### config.mk
export PLATFORM = ihp-sg13g2
export DESIGN_NAME = multiplier_iterative_param_flat
export DESIGN_NICKNAME = d
export VERILOG_FILES = /design/src/rtl/multiplier_iterative_param_if.sv /design/src/rtl/multiplier_iterative_param.sv /design/src/flat_wrapper.sv
export SDC_FILE = /design/constraint.sdc
export NUM_CORES = 1
export LEC_CHECK = 0
export BUFFER_PORTS_ARGS = -buffer_cell sg13g2_buf_4
export CORE_MARGIN = 25
export CORE_UTILIZATION = 45
export DETAILED_ROUTE_END_ITERATION = 16
export GPL_ROUTABILITY_DRIVEN = 0
export GPL_TIMING_DRIVEN = 1
export PLACE_DENSITY = 0.68
export SLEW_MARGIN = 10
export SYNTH_ARGS = -nofsm -noshare
export SYNTH_HDL_FRONTEND = slang
export SYNTH_SLANG_ARGS = --single-unit
export TNS_END_PERCENT = 20
### constraint.sdc
create_clock -name clk -period 4.8 [get_ports clk]
set_input_delay 0.48 -clock clk [delete_from_list [all_inputs] [get_ports clk]]
set_output_delay 0.48 -clock clk [all_outputs]
set_load 0.1 [all_outputs]
### src/rtl/multiplier_iterative_param_if.sv
// Request/response bundle for the iterative multiplier: operands in, ready/valid_out
// handshake and the 2*WIDTH product out.
interface multiplier_iterative_param_if #(
    parameter int WIDTH = 32
);
    logic               valid_in;
    logic               signed_mode;
    logic [WIDTH-1:0]   a;
    logic [WIDTH-1:0]   b;
    logic               ready;
    logic               valid_out;
    logic [2*WIDTH-1:0] r;

    modport master (
        output valid_in, signed_mode, a, b,
        input  ready, valid_out, r
    );

    modport slave (
        input  valid_in, signed_mode, a, b,
        output ready, valid_out, r
    );
endinterface

### src/rtl/multiplier_iterative_param.sv
// Iterative sign-magnitude multiplier, RADIX_BITS multiplier bits per cycle.
// Define MULT_EARLY_TERM_EN to finish as soon as the remaining multiplier bits are zero.
module multiplier_iterative_param #(
    parameter int WIDTH      = 32,
    parameter int RADIX_BITS = 4
) (
    input logic                         clk,
    input logic                         rst_n,
    multiplier_iterative_param_if.slave bus
);
    localparam int N     = WIDTH / RADIX_BITS;
    localparam int CNT_W = (N > 1) ? $clog2(N) : 1;
    localparam int PW    = 2 * WIDTH;

    generate
        if (WIDTH % RADIX_BITS != 0) begin : g_bad_radix
            $error("WIDTH must be a multiple of RADIX_BITS");
        end
    endgenerate

    typedef enum logic {
        IDLE = 1'b0,
        RUN  = 1'b1
    } state_e;

    state_e           state_q, state_d;
    logic [WIDTH-1:0] mp_q, mp_d;
    logic [PW-1:0]    mc_q, mc_d;
    logic [PW-1:0]    acc_q, acc_d;
    logic [PW-1:0]    r_q, r_d;
    logic [CNT_W-1:0] cnt_q, cnt_d;
    logic             neg_q, neg_d;
    logic             valid_out_q, valid_out_d;

    logic [WIDTH-1:0] a_mag, b_mag;
    logic [PW-1:0]    partial, acc_next;
    logic [WIDTH-1:0] mp_shift;
    logic             last_iter;

    // The most-negative operand negates to 2^(WIDTH-1), which still fits as an unsigned magnitude.
    always_comb begin
        a_mag    = (bus.signed_mode && bus.a[WIDTH-1]) ? -bus.a : bus.a;
        b_mag    = (bus.signed_mode && bus.b[WIDTH-1]) ? -bus.b : bus.b;
        partial  = mc_q * PW'(mp_q[RADIX_BITS-1:0]);
        acc_next = acc_q + partial;
        mp_shift = mp_q >> RADIX_BITS;
`ifdef MULT_EARLY_TERM_EN
        last_iter = (cnt_q == CNT_W'(N - 1)) || (mp_shift == '0);
`else
        last_iter = (cnt_q == CNT_W'(N - 1));
`endif
    end

    // NOTE: every next-state signal gets its hold value first so no path through the
    // case statement can leave one unassigned and infer a latch.
    always_comb begin
        state_d     = state_q;
        mp_d        = mp_q;
        mc_d        = mc_q;
        acc_d       = acc_q;
        r_d         = r_q;
        cnt_d       = cnt_q;
        neg_d       = neg_q;
        valid_out_d = 1'b0;

        case (state_q)
            IDLE: begin
                if (bus.valid_in) begin
                    mp_d    = a_mag;
                    mc_d    = PW'(b_mag);
                    acc_d   = '0;
                    cnt_d   = '0;
                    neg_d   = bus.signed_mode & (bus.a[WIDTH-1] ^ bus.b[WIDTH-1]);
                    state_d = RUN;
                end
            end
            RUN: begin
                acc_d = acc_next;
                mp_d  = mp_shift;
                mc_d  = mc_q << RADIX_BITS;
                cnt_d = cnt_q + CNT_W'(1);
                if (last_iter) begin
                    r_d         = neg_q ? -acc_next : acc_next;
                    valid_out_d = 1'b1;
                    state_d     = IDLE;
                end
            end
            default: state_d = IDLE;
        endcase
    end

    // NOTE: state registers use non-blocking assignments so every flop samples the
    // pre-edge values regardless of statement order.
    always_ff @(posedge clk) begin
        if (!rst_n) begin
            state_q     <= IDLE;
            mp_q        <= '0;
            mc_q        <= '0;
            acc_q       <= '0;
            r_q         <= '0;
            cnt_q       <= '0;
            neg_q       <= 1'b0;
            valid_out_q <= 1'b0;
        end else begin
            state_q     <= state_d;
            mp_q        <= mp_d;
            mc_q        <= mc_d;
            acc_q       <= acc_d;
            r_q         <= r_d;
            cnt_q       <= cnt_d;
            neg_q       <= neg_d;
            valid_out_q <= valid_out_d;
        end
    end

    assign bus.ready     = (state_q == IDLE);
    assign bus.valid_out = valid_out_q;
    assign bus.r         = r_q;
endmodule

### src/flat_wrapper.sv
// flat-port wrapper written by rule: the top's interface ports become plain ports
module multiplier_iterative_param_flat 
#(
    parameter int WIDTH      = 32,
    parameter int RADIX_BITS = 4
)
  (clk, rst_n, bus_valid_in, bus_signed_mode, bus_a, bus_b, bus_ready, bus_valid_out, bus_r);
  multiplier_iterative_param_if #(.WIDTH(WIDTH)) bus_i ();
  input logic clk;
  input logic rst_n;
  input wire logic [$bits(bus_i.valid_in)-1:0] bus_valid_in;
  input wire logic [$bits(bus_i.signed_mode)-1:0] bus_signed_mode;
  input wire logic [$bits(bus_i.a)-1:0] bus_a;
  input wire logic [$bits(bus_i.b)-1:0] bus_b;
  output wire logic [$bits(bus_i.ready)-1:0] bus_ready;
  output wire logic [$bits(bus_i.valid_out)-1:0] bus_valid_out;
  output wire logic [$bits(bus_i.r)-1:0] bus_r;
  assign bus_i.valid_in = bus_valid_in;
  assign bus_i.signed_mode = bus_signed_mode;
  assign bus_i.a = bus_a;
  assign bus_i.b = bus_b;
  assign bus_ready = bus_i.ready;
  assign bus_valid_out = bus_i.valid_out;
  assign bus_r = bus_i.r;
  multiplier_iterative_param #(.WIDTH(WIDTH), .RADIX_BITS(RADIX_BITS)) u_core (.clk(clk), .rst_n(rst_n), .bus(bus_i));
endmodule
==> results of run 1 <==
[cell usage in the layout, fill, tap and decap left out, types with 3 or more instances in the layout]
master	Yosys	routed
a21oi_1	384	370
o21ai_1	299	299
buf_1	284	1018
nand3b_1	61	61
xor2_1	180	180
mux2_1	11	11
nor4_1	18	10
tiehi	1	230
nor4_2	4	12
dfrbpq_2	0	3
a22oi_1	69	69
nand4_1	65	65
buf_8	32	40
nor2b_2	2	4
nand2_1	551	544
and2_1	98	96
and3_1	18	18
or4_1	8	8
nand2_2	5	12
nor2b_1	45	43
buf_4	15	144
nor2_1	450	445
dfrbpq_1	230	227
nor2_2	2	7
nand2b_1	82	82
or3_1	14	14
buf_16	14	42
a21o_1	59	59
or2_1	77	77
nor3_1	109	106
inv_1	129	131
and2_2	1	3
buf_2	41	87
a221oi_1	26	26
nand3_1	46	46
a21oi_2	7	21
nor3_2	4	7
xnor2_1	451	451
and4_1	6	5
[flip-flops by register name (all words and copies together) (netlist names)]
name	count
u_core.mc_q	64
u_core.bus.r	64
u_core.cnt_q	3
u_core.state_q	1
u_core.bus.valid_out	1
u_core.mp_q	32
u_core.neg_q	1
u_core.acc_q	64
[layout make-up]
| class | count | area share (%) |
|---|---|---|
| clock buffers | 41 | 3.17 |
| flip-flops and latches | 230 | 19.2 |
| multi-input cells | 3157 | 54.3 |
| repair buffers | 1290 | 19.2 |
| inverters | 129 | 1.20 |
| clock inverters | 2 | 0.0186 |
| tie cells | 230 | 2.85 |
[power groups by stage]
stage	Combinational (W)	Sequential, W	Clock (W)
6_report	0.00101	0.00270	0.00189
5_1_grt	0.00112	0.00271	0.00200
4_1_cts	0.000983	0.00270	0.00193
3_5_place_dp	0.000945	0.00272	0
3_3_place_gp	0.000932	0.00272	0
2_1_floorplan	0.000699	0.00269	0
[layer usage]
layer	track usage, %	vias to the layer above	share of wire (%)
Metal1	-	15092	-
Metal5	0	-	0.0028
Metal2	21.7	11980	50
Metal3	16.8	541	47
Metal4	0.106	2	2.9
[cells in the mapped netlist, drive strengths merged (69+ instances only)]
master | number | area (um^2)
a22oi | 69 | 749
xor2 | 180 | 2610
o21ai | 299 | 2710
a21oi | 391 | 3590
or2 | 77 | 699
inv | 129 | 702
nand2 | 556 | 4050
nor2 | 452 | 3290
nand2b | 84 | 773
buf | 386 | 4040
xnor2 | 451 | 6550
dfrbpq | 230 | 11300
and2 | 99 | 900
nor3 | 113 | 1050
[stage by stage]
step / setup slack, ps / utilization (%) / power, W / TNS, ps
2_1_floorplan: 132 / - / 0.00339 / 0
3_3_place_gp: -450 / 52.4 / 0.00366 / -2390
3_5_place_dp: -516 / 52.4 / 0.00367 / -3630
4_1_cts: -47.5 / 55.6 / 0.00561 / -121
5_1_grt: -531 / 56.2 / 0.00583 / -5920
6_report: -156 / 56.2 / 0.00561 / -661
[cell families after synthesis]
| logic type | after synthesis |
|---|---|
| flops | 230 |
| compound gates | 845 |
| mux | 13 |
| simple gates | 1668 |
| other cells | 1 |
| xor+xnor | 631 |
| buf+inv | 515 |
[repair_timing]
action,in CTS,in global routing
hold buffers,0,0
gates resized for setup,76,49
setup endpoints to repair,16,30
pin swaps,97,130
cloned,0,0
setup buffers,143,80
[worst max-delay path, delay by kind of cell (launching register included)]
| family | cells | cell delay [ps] |
|---|---|---|
| compound gates | 4 | 550 |
| xor+xnor | 3 | 370 |
| buf+inv | 9 | 640 |
| flops | 1 | 230 |
| simple gates | 20 | 3010 |
[worst paths after layout]
check	from	depth (start not counted)	endpoint
max	u_core.mp_q[2]	36	u_core.bus.r[63]
min	u_core.bus.r[8]	2	u_core.bus.r[8]
max reg2reg	u_core.mp_q[2]	36	u_core.bus.r[63]
min reg2reg	u_core.bus.r[8]	2	u_core.bus.r[8]
==> summary.md, run 1 <==
| Metric | Value |
|---|---|
| Maximum clock frequency | `0.202 GHz` |
| Placement row count | `85` |
| Worst setup margin | `-156 ps` |
| Violations in the final reports | `setup timing` |
| Synth-to-layout area growth | `23.1%` |
| Initial antenna violation count | `0` |
| Number of well taps | `0` |
| Total number of vias | `27615` |
| Total clock sinks | `230` |
| Max Transition Viols Final | `0` |
| Half-perimeter wire length after detailed placement | `85.0 mm` |
| Number of max-fanout violations in the final report | `0` |
| Wire length on Metal4 | `3.06 mm` |
| Area occupied by registers | `0.0113 mm^2` |
| Prevailing post-synth register cell | `dfrbpq_1` |
| Simple-Gate Fraction of Synth Area | `29.4%` |
| Number of vias per cell after detailed routing | `5.44` |
| Overall track demand over capacity in global routing | `9.56%` |
| Critical path's most frequent cell | `buf_1` |
| Final-report setup violation count | `7` |
| Count of endpoints failing hold in the final timing report | `0` |
| Status | `finished with violations` |
| Standard cell core area | `0.104 mm^2` |
| Non-filler instance count after layout | `5079` |
| Clk pwr share | `33.8%` |
| Minimum hold slack | `298 ps` |
| First drt pass iteration count | `6` |
| Filler cells | `6216` |
| Maximum number of pins on one net before global-route repair | `9` |
| Count of antenna diodes in the layout | `0` |
| Die X | `375 um` |
| Worst Setup Path Type | `reg -> reg` |
| Number of different library cells in the post-synthesis netlist | `41` |
| Post-placement cell area | `0.0546 mm^2` |
| Combinational cell fraction of total power | `18.0%` |
| Average instance area after synthesis | `12.2 um^2` |
| Part of the cycle the worst path needs | `103%` |
| Static leakage power | `3110 nW` |
| Setup slack of the worst register-to-register path | `-160 ps` |
| RSZ-0062 raised after global routing | `true` |
| Global route overflow | `0` |
| Die height | `375 um` |
| Via count of the first global-routing pass | `27160` |
| Register bit count reported by yosys | `230` |
| Iteration-0 DRC count of the detailed router | `1294` |
| Fraction of the mapped netlist area in compound gates | `17.2%` |
| Number of placed I/O pins | `134` |
| Power per cell area | `95.7 mW/mm^2` |
| Later-pin clock latency in the skew report | `280 ps` |
| Critical Path End Type | `flop` |
| Number of nets with antenna violations after detailed routing | `0` |
| Tmin final | `4960 ps` |
| Psw | `0.00126 W` |
| Main combinational cell family by area after synthesis | `simple AND/OR/NAND/NOR gates` |
| Portion of netlist area occupied by mux cells | `0.579%` |
| Clock transition at the registers of the reported paths | `30 ps` |
| Length of routed Metal3 wiring | `50.3 mm` |
| Area occupied by multi-input gates | `0.0319 mm^2` |
| Type of the tightest min-delay check | `reg -> reg` |
| Cell type of the slowest stage on the worst timing path | `and4_2` |
| Worst-Margin Slew | `403 ps` |
| Xor and xnor area share after synthesis | `19.2%` |
| WP data arrival | `5110 ps` |
| Highest net fanout along the worst path | `5` |
| Die Footprint | `0.141 mm^2` |
| Switching Share | `22.4%` |
| Final Instance Area | `0.0586 mm^2` |
| Final routed wirelength across all metal layers | `106 mm` |
| Placed cells | `4832` |
| Instance count of the mapped netlist | `3903` |
| Routed length per placed instance | `21.0 um` |
| Share of synthesized area occupied by flip-flops and latches | `23.7%` |
| Proportion of layout cells with a drive suffix above 1 | `7.60%` |
| CTS tree | `built` |
| Number of input and output port buffers inserted | `133` |
| Bufs on Longest Clock Path | `3` |
| Initial Utilization | `45.7%` |
| Post-synthesis instance area | `0.0476 mm^2` |
| Max capacitance violation total | `0` |
| CTS Buf Count | `38` |
| Global-route wire length before repair | `167 mm` |
| Peak ir drop on the vdd network | `3420 uV` |
| Nature of the critical path startpoint | `flop` |
| Final net count | `5144` |
| Number of H-tree branching levels | `3` |
| Relative contribution of sequential cells to total power | `48.2%` |
| Final worst clock skew | `6.85 ps` |
| Remaining max-slew budget at the tightest pin | `83.9%` |
| Largest stage delay, worst path | `270 ps` |
| Number of DRC violations after detailed routing | `0` |
| Buffer cell driving the clock tree root | `buf_16` |
| Critical path required time | `4950 ps` |
| Synth warn | `1` |
| Metal2 wire length | `53.0 mm` |
| Int Power | `0.00435 W` |
No activity file was read; power rests on OpenSTA's default activity.
==> inputs of run 2 (changes only) <==
--- a/config.mk
+++ b/config.mk
@@ -11,7 +11,7 @@
 export DETAILED_ROUTE_END_ITERATION = 16
 export GPL_ROUTABILITY_DRIVEN = 0
 export GPL_TIMING_DRIVEN = 1
-export PLACE_DENSITY = 0.68
+export PLACE_DENSITY = 0.65
 export SLEW_MARGIN = 10
 export SYNTH_ARGS = -nofsm -noshare
 export SYNTH_HDL_FRONTEND = slang
==> constraint.sdc (replaced) <==
create_clock -name clk -period 5 [get_ports clk]
set_input_delay 0.5 -clock clk [delete_from_list [all_inputs] [get_ports clk]]
set_output_delay 0.5 -clock clk [all_outputs]
set_load 0.1 [all_outputs]
==> run 2 against run 1 <==
Against the previous run: the flow now finishes without violations; cell count fell by 9.6%; count of clock-buffer cells in the layout did not move; total power fell by 5.6%; largest cell class unchanged; largest power group unchanged.
==> summary.md, run 2 (synthesized netlist as in run 1, its figures left out) <==
| Metric | Value |
|---|---|
| Initial antenna violation count | `0` |
| RSZ-0062 raised after global routing | `true` |
| Total clock sinks | `230` |
| Max Transition Viols Final | `0` |
| Area occupied by multi-input gates | `0.0319 mm^2` |
| Tmin final | `4860 ps` |
| Switching Share | `22.3%` |
| Initial Utilization | `45.7%` |
| Count of antenna diodes in the layout | `0` |
| Proportion of layout cells with a drive suffix above 1 | `7.75%` |
| Via count of the first global-routing pass | `25367` |
| Final-report setup violation count | `0` |
| Combinational cell fraction of total power | `16.7%` |
| Number of vias per cell after detailed routing | `5.64` |
| Bufs and invs on worst path | `3` |
| Die X | `375 um` |
| Number of gates on the worst path with buffers counted | `33` |
| Maximum number of pins on one net before global-route repair | `9` |
| Final Total Pwr | `0.00530 W` |
| Status | `finished, final reports clean` |
| Die height | `375 um` |
| Clk pwr share | `34.3%` |
| Setup slack of the worst register-to-register path | `140 ps` |
| Hold Path Cell Cnt | `2` |
| Largest stage delay, worst path | `310 ps` |
| Critical Path End Type | `flop` |
| Later-pin clock latency in the skew report | `270 ps` |
| Buffer cell driving the clock tree root | `buf_16` |
| Int Power | `0.00411 W` |
| Total number of vias | `25910` |
| End of the worst register-to-register path | `u_core.bus.r[62]` |
| WP data arrival | `5010 ps` |
| Routed length per placed instance | `21.9 um` |
| Number of H-tree branching levels | `3` |
| CTS tree | `built` |
| Bufs on Longest Clock Path | `3` |
| Kind of cell with the highest combined delay on the critical path | `simple AND/OR/NAND/NOR gates` |
| Number of DRC violations after detailed routing | `0` |
| Overall track demand over capacity in global routing | `8.94%` |
| Standard cell core area | `0.104 mm^2` |
| Maximum clock frequency | `0.206 GHz` |
| Iteration-0 DRC count of the detailed router | `1162` |
| Commonest cells after routing, fill and taps aside | `buf_1, nand2_1, xnor2_1` |
| CTS Buf Count | `38` |
| Number of input and output port buffers inserted | `133` |
| Number of well taps | `0` |
| Remaining max-slew budget at the tightest pin | `85.1%` |
| Cell type of the slowest stage on the worst timing path | `a221oi_1` |
| Type of the tightest min-delay check | `reg -> reg` |
| Placement row count | `85` |
| Final worst clock skew | `7.01 ps` |
| Clock transition at the registers of the reported paths | `20 ps` |
| Number of placed I/O pins | `134` |
| Commonest non-fill, non-tap cell in the layout | `buf_1` |
| Depth of the worst register-to-register path | `33` |
| Worst Setup Path Type | `reg -> reg` |
| Critical path capture point | `u_core.bus.r[62]` |
| Critical path required time | `5150 ps` |
| Power per cell area | `96.7 mW/mm^2` |
| Launching element of the worst setup path | `u_core.mc_q[0]` |
| Peak ir drop on the vdd network | `5320 uV` |
| Global route overflow | `0` |
| Number of nets with antenna violations after detailed routing | `0` |
| Nature of the critical path startpoint | `flop` |
| Count of hold-fix buffers inserted at cts | `0` |
| Highest net fanout along the worst path | `8` |
| Die Footprint | `0.141 mm^2` |
| Max capacitance violation total | `0` |
| First drt pass iteration count | `5` |
| Psw | `0.00118 W` |
| Filler cells | `6322` |
| Final net count | `4658` |
| Part of the cycle the worst path needs | `97.1%` |
| Synth-to-layout area growth | `14.9%` |
| Half-perimeter wire length after detailed placement | `81.1 mm` |
| Number of max-fanout violations in the final report | `0` |
| Relative contribution of sequential cells to total power | `49.1%` |
| Final routed wirelength across all metal layers | `101 mm` |
| Final Instance Area | `0.0547 mm^2` |
| Count of endpoints failing hold in the final timing report | `0` |
| Post-placement cell area | `0.0511 mm^2` |
| Static leakage power | `3320 nW` |
| Global-route wire length before repair | `156 mm` |
| Worst R2R Start | `u_core.mc_q[0]` |
| Area occupied by registers | `0.0113 mm^2` |
| Worst-Margin Slew | `374 ps` |
==> run 2: cell types whose count changed in the layout (fill, tap and decap cells not counted), sizes merged <==
cell and delta:
buf -486, inv -1
==> run 2: metal layers <==
metal	vias up	wire [um]	share of wire [%]	GRT usage, %
Metal1	14090	-	-	-
Metal2	11476	49400	49	19.7
Metal4	0	1940	1.9	0.0591
Metal3	344	49400	49	16.3
Metal5	-	0	0	0
==> run 2: what timing repair did <==
action	CTS	global route
setup buffers	3	171
resized for setup	4	99
pin swaps	3	188
setup endpoints to repair	2	20
cloned	0	0
==> run 2: worst register-to-register path, delay by kind of cell, from the launching register on <==
| family | cells | stage delay, ps |
|---|---|---|
| AOI/OAI and AO/OA | 8 | 1280 |
| xor gates and xnor gates | 2 | 240 |
| buffers and inverters | 3 | 370 |
| DFF | 1 | 230 |
| and+or+nand+nor | 20 | 2620 |
==> run 2: layout make-up <==
| cell class | count | share of cell area [%] |
|---|---|---|
| timing repair buffer | 804 | 13.4 |
| clock buffer | 41 | 3.40 |
| tie | 230 | 3.05 |
| clock inverter | 1 | 0.0133 |
| inverter | 129 | 1.28 |
| sequential | 230 | 20.6 |
| multi-input combinational | 3157 | 58.3 |
==> run 2: worst min-delay path by stage <==
stage                           from          endpoint
CTS                 u_core.bus.r[51]  u_core.bus.r[51]
floorplan            u_core.mp_q[16]   u_core.mp_q[12]
global route        u_core.bus.r[53]  u_core.bus.r[53]
finish              u_core.bus.r[56]  u_core.bus.r[56]
detailed placement    u_core.mp_q[8]    u_core.mp_q[4]
global placement    u_core.bus.r[51]  u_core.bus.r[51]
==> run 2: power by group through the flow <==
| stage | Sequential [W] | Clock, W | Combinational, W |
|---|---|---|---|
| floorplan | 0.00259 | 0 | 0.000671 |
| global placement | 0.00262 | 0 | 0.000817 |
| detailed placement | 0.00262 | 0 | 0.000822 |
| CTS | 0.00260 | 0.00184 | 0.000826 |
| global route | 0.00260 | 0.00192 | 0.000980 |
| finish | 0.00260 | 0.00181 | 0.000884 |
==> run 2: metrics by stage <==
stage	worst slack [ps]	setup TNS (ps)	std cells	util, %	hold WS (ps)
after global routing	-230	-1160	4592	52.5	316
after floorplan	332	0	4132	-	274
after global placement	72.4	0	4377	49.0	290
after detailed placement	22.1	0	4377	49.0	292
final	144	0	4592	52.5	296
after CTS	3.55	0	4422	50.8	299
==> inputs of run 3 (changes only) <==
--- a/config.mk
+++ b/config.mk
@@ -12,6 +12,7 @@
 export GPL_ROUTABILITY_DRIVEN = 0
 export GPL_TIMING_DRIVEN = 1
 export PLACE_DENSITY = 0.65
+export REMOVE_ABC_BUFFERS = 1
 export SLEW_MARGIN = 10
 export SYNTH_ARGS = -nofsm -noshare
 export SYNTH_HDL_FRONTEND = slang
==> constraint.sdc (replaced) <==
create_clock -name clk -period 5 [get_ports clk]
set_input_delay 0.25 -clock clk [delete_from_list [all_inputs] [get_ports clk]]
set_output_delay 0.25 -clock clk [all_outputs]
set_load 0.05 [all_outputs]
==> run 3 against run 2 <==
Against the previous run: sequential power barely moved; total power up 0.55%; largest power group unchanged; sequential share of layout area is 0.32 points lower.
==> summary.md, run 3 (synthesized netlist as in run 1, its figures left out) <==
| Metric | Value |
|---|---|
| Filler cells | `6344` |
| Bufs on Longest Clock Path | `3` |
| Number of DRC violations after detailed routing | `0` |
| Total number of vias | `26208` |
| Nature of the critical path startpoint | `flop` |
| Initial Utilization | `45.7%` |
| Worst Setup Path Type | `reg -> reg` |
| Initial antenna violation count | `1` |
| Number of nets with antenna violations after detailed routing | `0` |
| CTS tree | `built` |
| Largest stage delay, worst path | `260 ps` |
| Count of antenna diodes in the layout | `0` |
| Number of placed I/O pins | `134` |
| Number of input and output port buffers inserted | `133` |
| Placed cells | `4539` |
| Iteration-0 DRC count of the detailed router | `1133` |
| Critical Path End Type | `flop` |
| Critical path capture point | `u_core.bus.r[62]` |
| Combinational cell fraction of total power | `17.2%` |
| Via count of the first global-routing pass | `25903` |
| Critical path's most frequent cell | `buf_1` |
| Highest net fanout along the worst path | `8` |
| Later-pin clock latency in the skew report | `270 ps` |
| Routed length per placed instance | `20.6 um` |
| Buffer cell driving the clock tree root | `buf_16` |
| Commonest cells after routing, fill and taps aside | `buf_1, nand2_1, xnor2_1` |
| Global route overflow | `0` |
| Part of the cycle the worst path needs | `97.5%` |
| Die Footprint | `0.141 mm^2` |
| End of the worst register-to-register path | `u_core.bus.r[62]` |
| Global-route wire length before repair | `153 mm` |
| Setup slack of the worst register-to-register path | `130 ps` |
| Type of the tightest min-delay check | `in -> reg` |
| Depth of the worst register-to-register path | `42` |
| Count of hold-fix buffers inserted at cts | `0` |
| Final routed wirelength across all metal layers | `96.9 mm` |
| Final-report setup violation count | `0` |
| Half-perimeter wire length after detailed placement | `78.5 mm` |
| Final Total Pwr | `0.00532 W` |
| First drt pass iteration count | `5` |
| Switching Share | `22.2%` |
| Synth-to-layout area growth | `16.7%` |
| Maximum number of pins on one net before global-route repair | `9` |
| Overall track demand over capacity in global routing | `8.62%` |
| Static leakage power | `3260 nW` |
| Critical path required time | `5150 ps` |
| Worst R2R Start | `u_core.mp_q[2]` |
| Clk pwr share | `34.0%` |
| Peak ir drop on the vdd network | `2540 uV` |
| Count of endpoints failing hold in the final timing report | `0` |
| Number of well taps | `0` |
| Commonest non-fill, non-tap cell in the layout | `buf_1` |
| Clock transition at the registers of the reported paths | `30 ps` |
| Die height | `375 um` |
| Tmin final | `4870 ps` |
| Int Power | `0.00414 W` |
| Max capacitance violation total | `0` |
| Launching element of the worst setup path | `u_core.mp_q[2]` |
| Cell type of the slowest stage on the worst timing path | `and4_2` |
| Final worst clock skew | `8.39 ps` |
| Remaining max-slew budget at the tightest pin | `83.6%` |
| Placement row count | `85` |
| Relative contribution of sequential cells to total power | `48.8%` |
| Status | `finished, final reports clean` |
| Worst-Margin Slew | `412 ps` |
| WP data arrival | `5020 ps` |
| Psw | `0.00118 W` |
| RSZ-0062 raised after global routing | `true` |
| Proportion of layout cells with a drive suffix above 1 | `7.27%` |
| Die X | `375 um` |
| Non-filler instance count after layout | `4703` |
| Max Transition Viols Final | `0` |
| Maximum clock frequency | `0.205 GHz` |
| Number of max-fanout violations in the final report | `0` |
| Number of vias per cell after detailed routing | `5.57` |
| Standard cell core area | `0.104 mm^2` |
| Final net count | `4769` |
| Power per cell area | `95.8 mW/mm^2` |
| Total clock sinks | `230` |
| Number of H-tree branching levels | `3` |
| CTS Buf Count | `38` |
==> run 3: cell types whose count changed in the layout (fill, tap and decap cells not counted), sizes merged <==
cell,before,now
buf,845,956
==> run 3: repair_timing <==
action	CTS	global route
gates resized for setup	0	81
pin swaps	2	160
cloned	0	0
setup buffers	2	124
setup endpoints to repair	4	19
==> run 3: worst max-delay path, delay by kind of cell, from the launching register on <==
| kind | cells | cell delay, ps |
|---|---|---|
| compound gates | 6 | 670 |
| flops | 1 | 200 |
| buf+inv | 17 | 1350 |
| xor+xnor | 5 | 730 |
| simple gates | 14 | 1830 |
==> run 3: cell type report <==
type	count	area (um^2)	area share (%)
Clock buffer	41	1860	3.35
Clock inverter	1	7.26	0.0131
Inverter	129	702	1.26
Multi-Input combinational cell	3157	31800	57.3
Sequential cell	230	11300	20.3
Tie cell	230	1670	3.00
Timing Repair Buffer	915	8220	14.8
==> run 3: power groups by stage <==
stage | Sequential, W | Combinational (W) | Clock (W)
floorplan | 0.00265 | 0.000476 | 0
global placement | 0.00262 | 0.000855 | 0
detailed placement | 0.00262 | 0.000864 | 0
CTS | 0.00260 | 0.000867 | 0.00184
global route | 0.00260 | 0.00102 | 0.00192
finish | 0.00260 | 0.000918 | 0.00181
==> run 3: worst min path at each step <==
stage / end / slack, ps / depth (start not counted) / from
finish: u_core.mc_q[0] / 160 / 3 / bus_b[0]
floorplan: u_core.mp_q[12] / 270 / 2 / u_core.mp_q[16]
CTS: u_core.mc_q[0] / 110 / 3 / bus_b[0]
global route: u_core.mc_q[0] / 120 / 3 / bus_b[0]
global placement: u_core.bus.r[58] / 290 / 2 / u_core.bus.r[58]
detailed placement: u_core.bus.r[51] / 290 / 2 / u_core.bus.r[51]
==> run 3: layer usage <==
layer	wire [um]	vias to the layer above	global-route usage [%]
Metal5	11	-	0
Metal4	2630	6	0.127
Metal3	44500	415	14.7
Metal2	49700	11462	20.1
Metal1	-	14325	-
==> run 3: metrics by stage <==
stage | util [%] | hold slack, ps | setup WS, ps | cell area, um^2 | setup TNS [ps]
5_1_grt | 53.3 | 122 | -171 | 55600 | -706
3_5_place_dp | 50.2 | 289 | -65.7 | 52400 | -157
2_1_floorplan | - | 274 | -1020 | 45300 | -18630
4_1_cts | 52.0 | 108 | 4.57 | 54300 | 0
3_3_place_gp | 50.2 | 285 | 78.1 | 52400 | 0
6_report | 53.3 | 165 | 125 | 55600 | 0
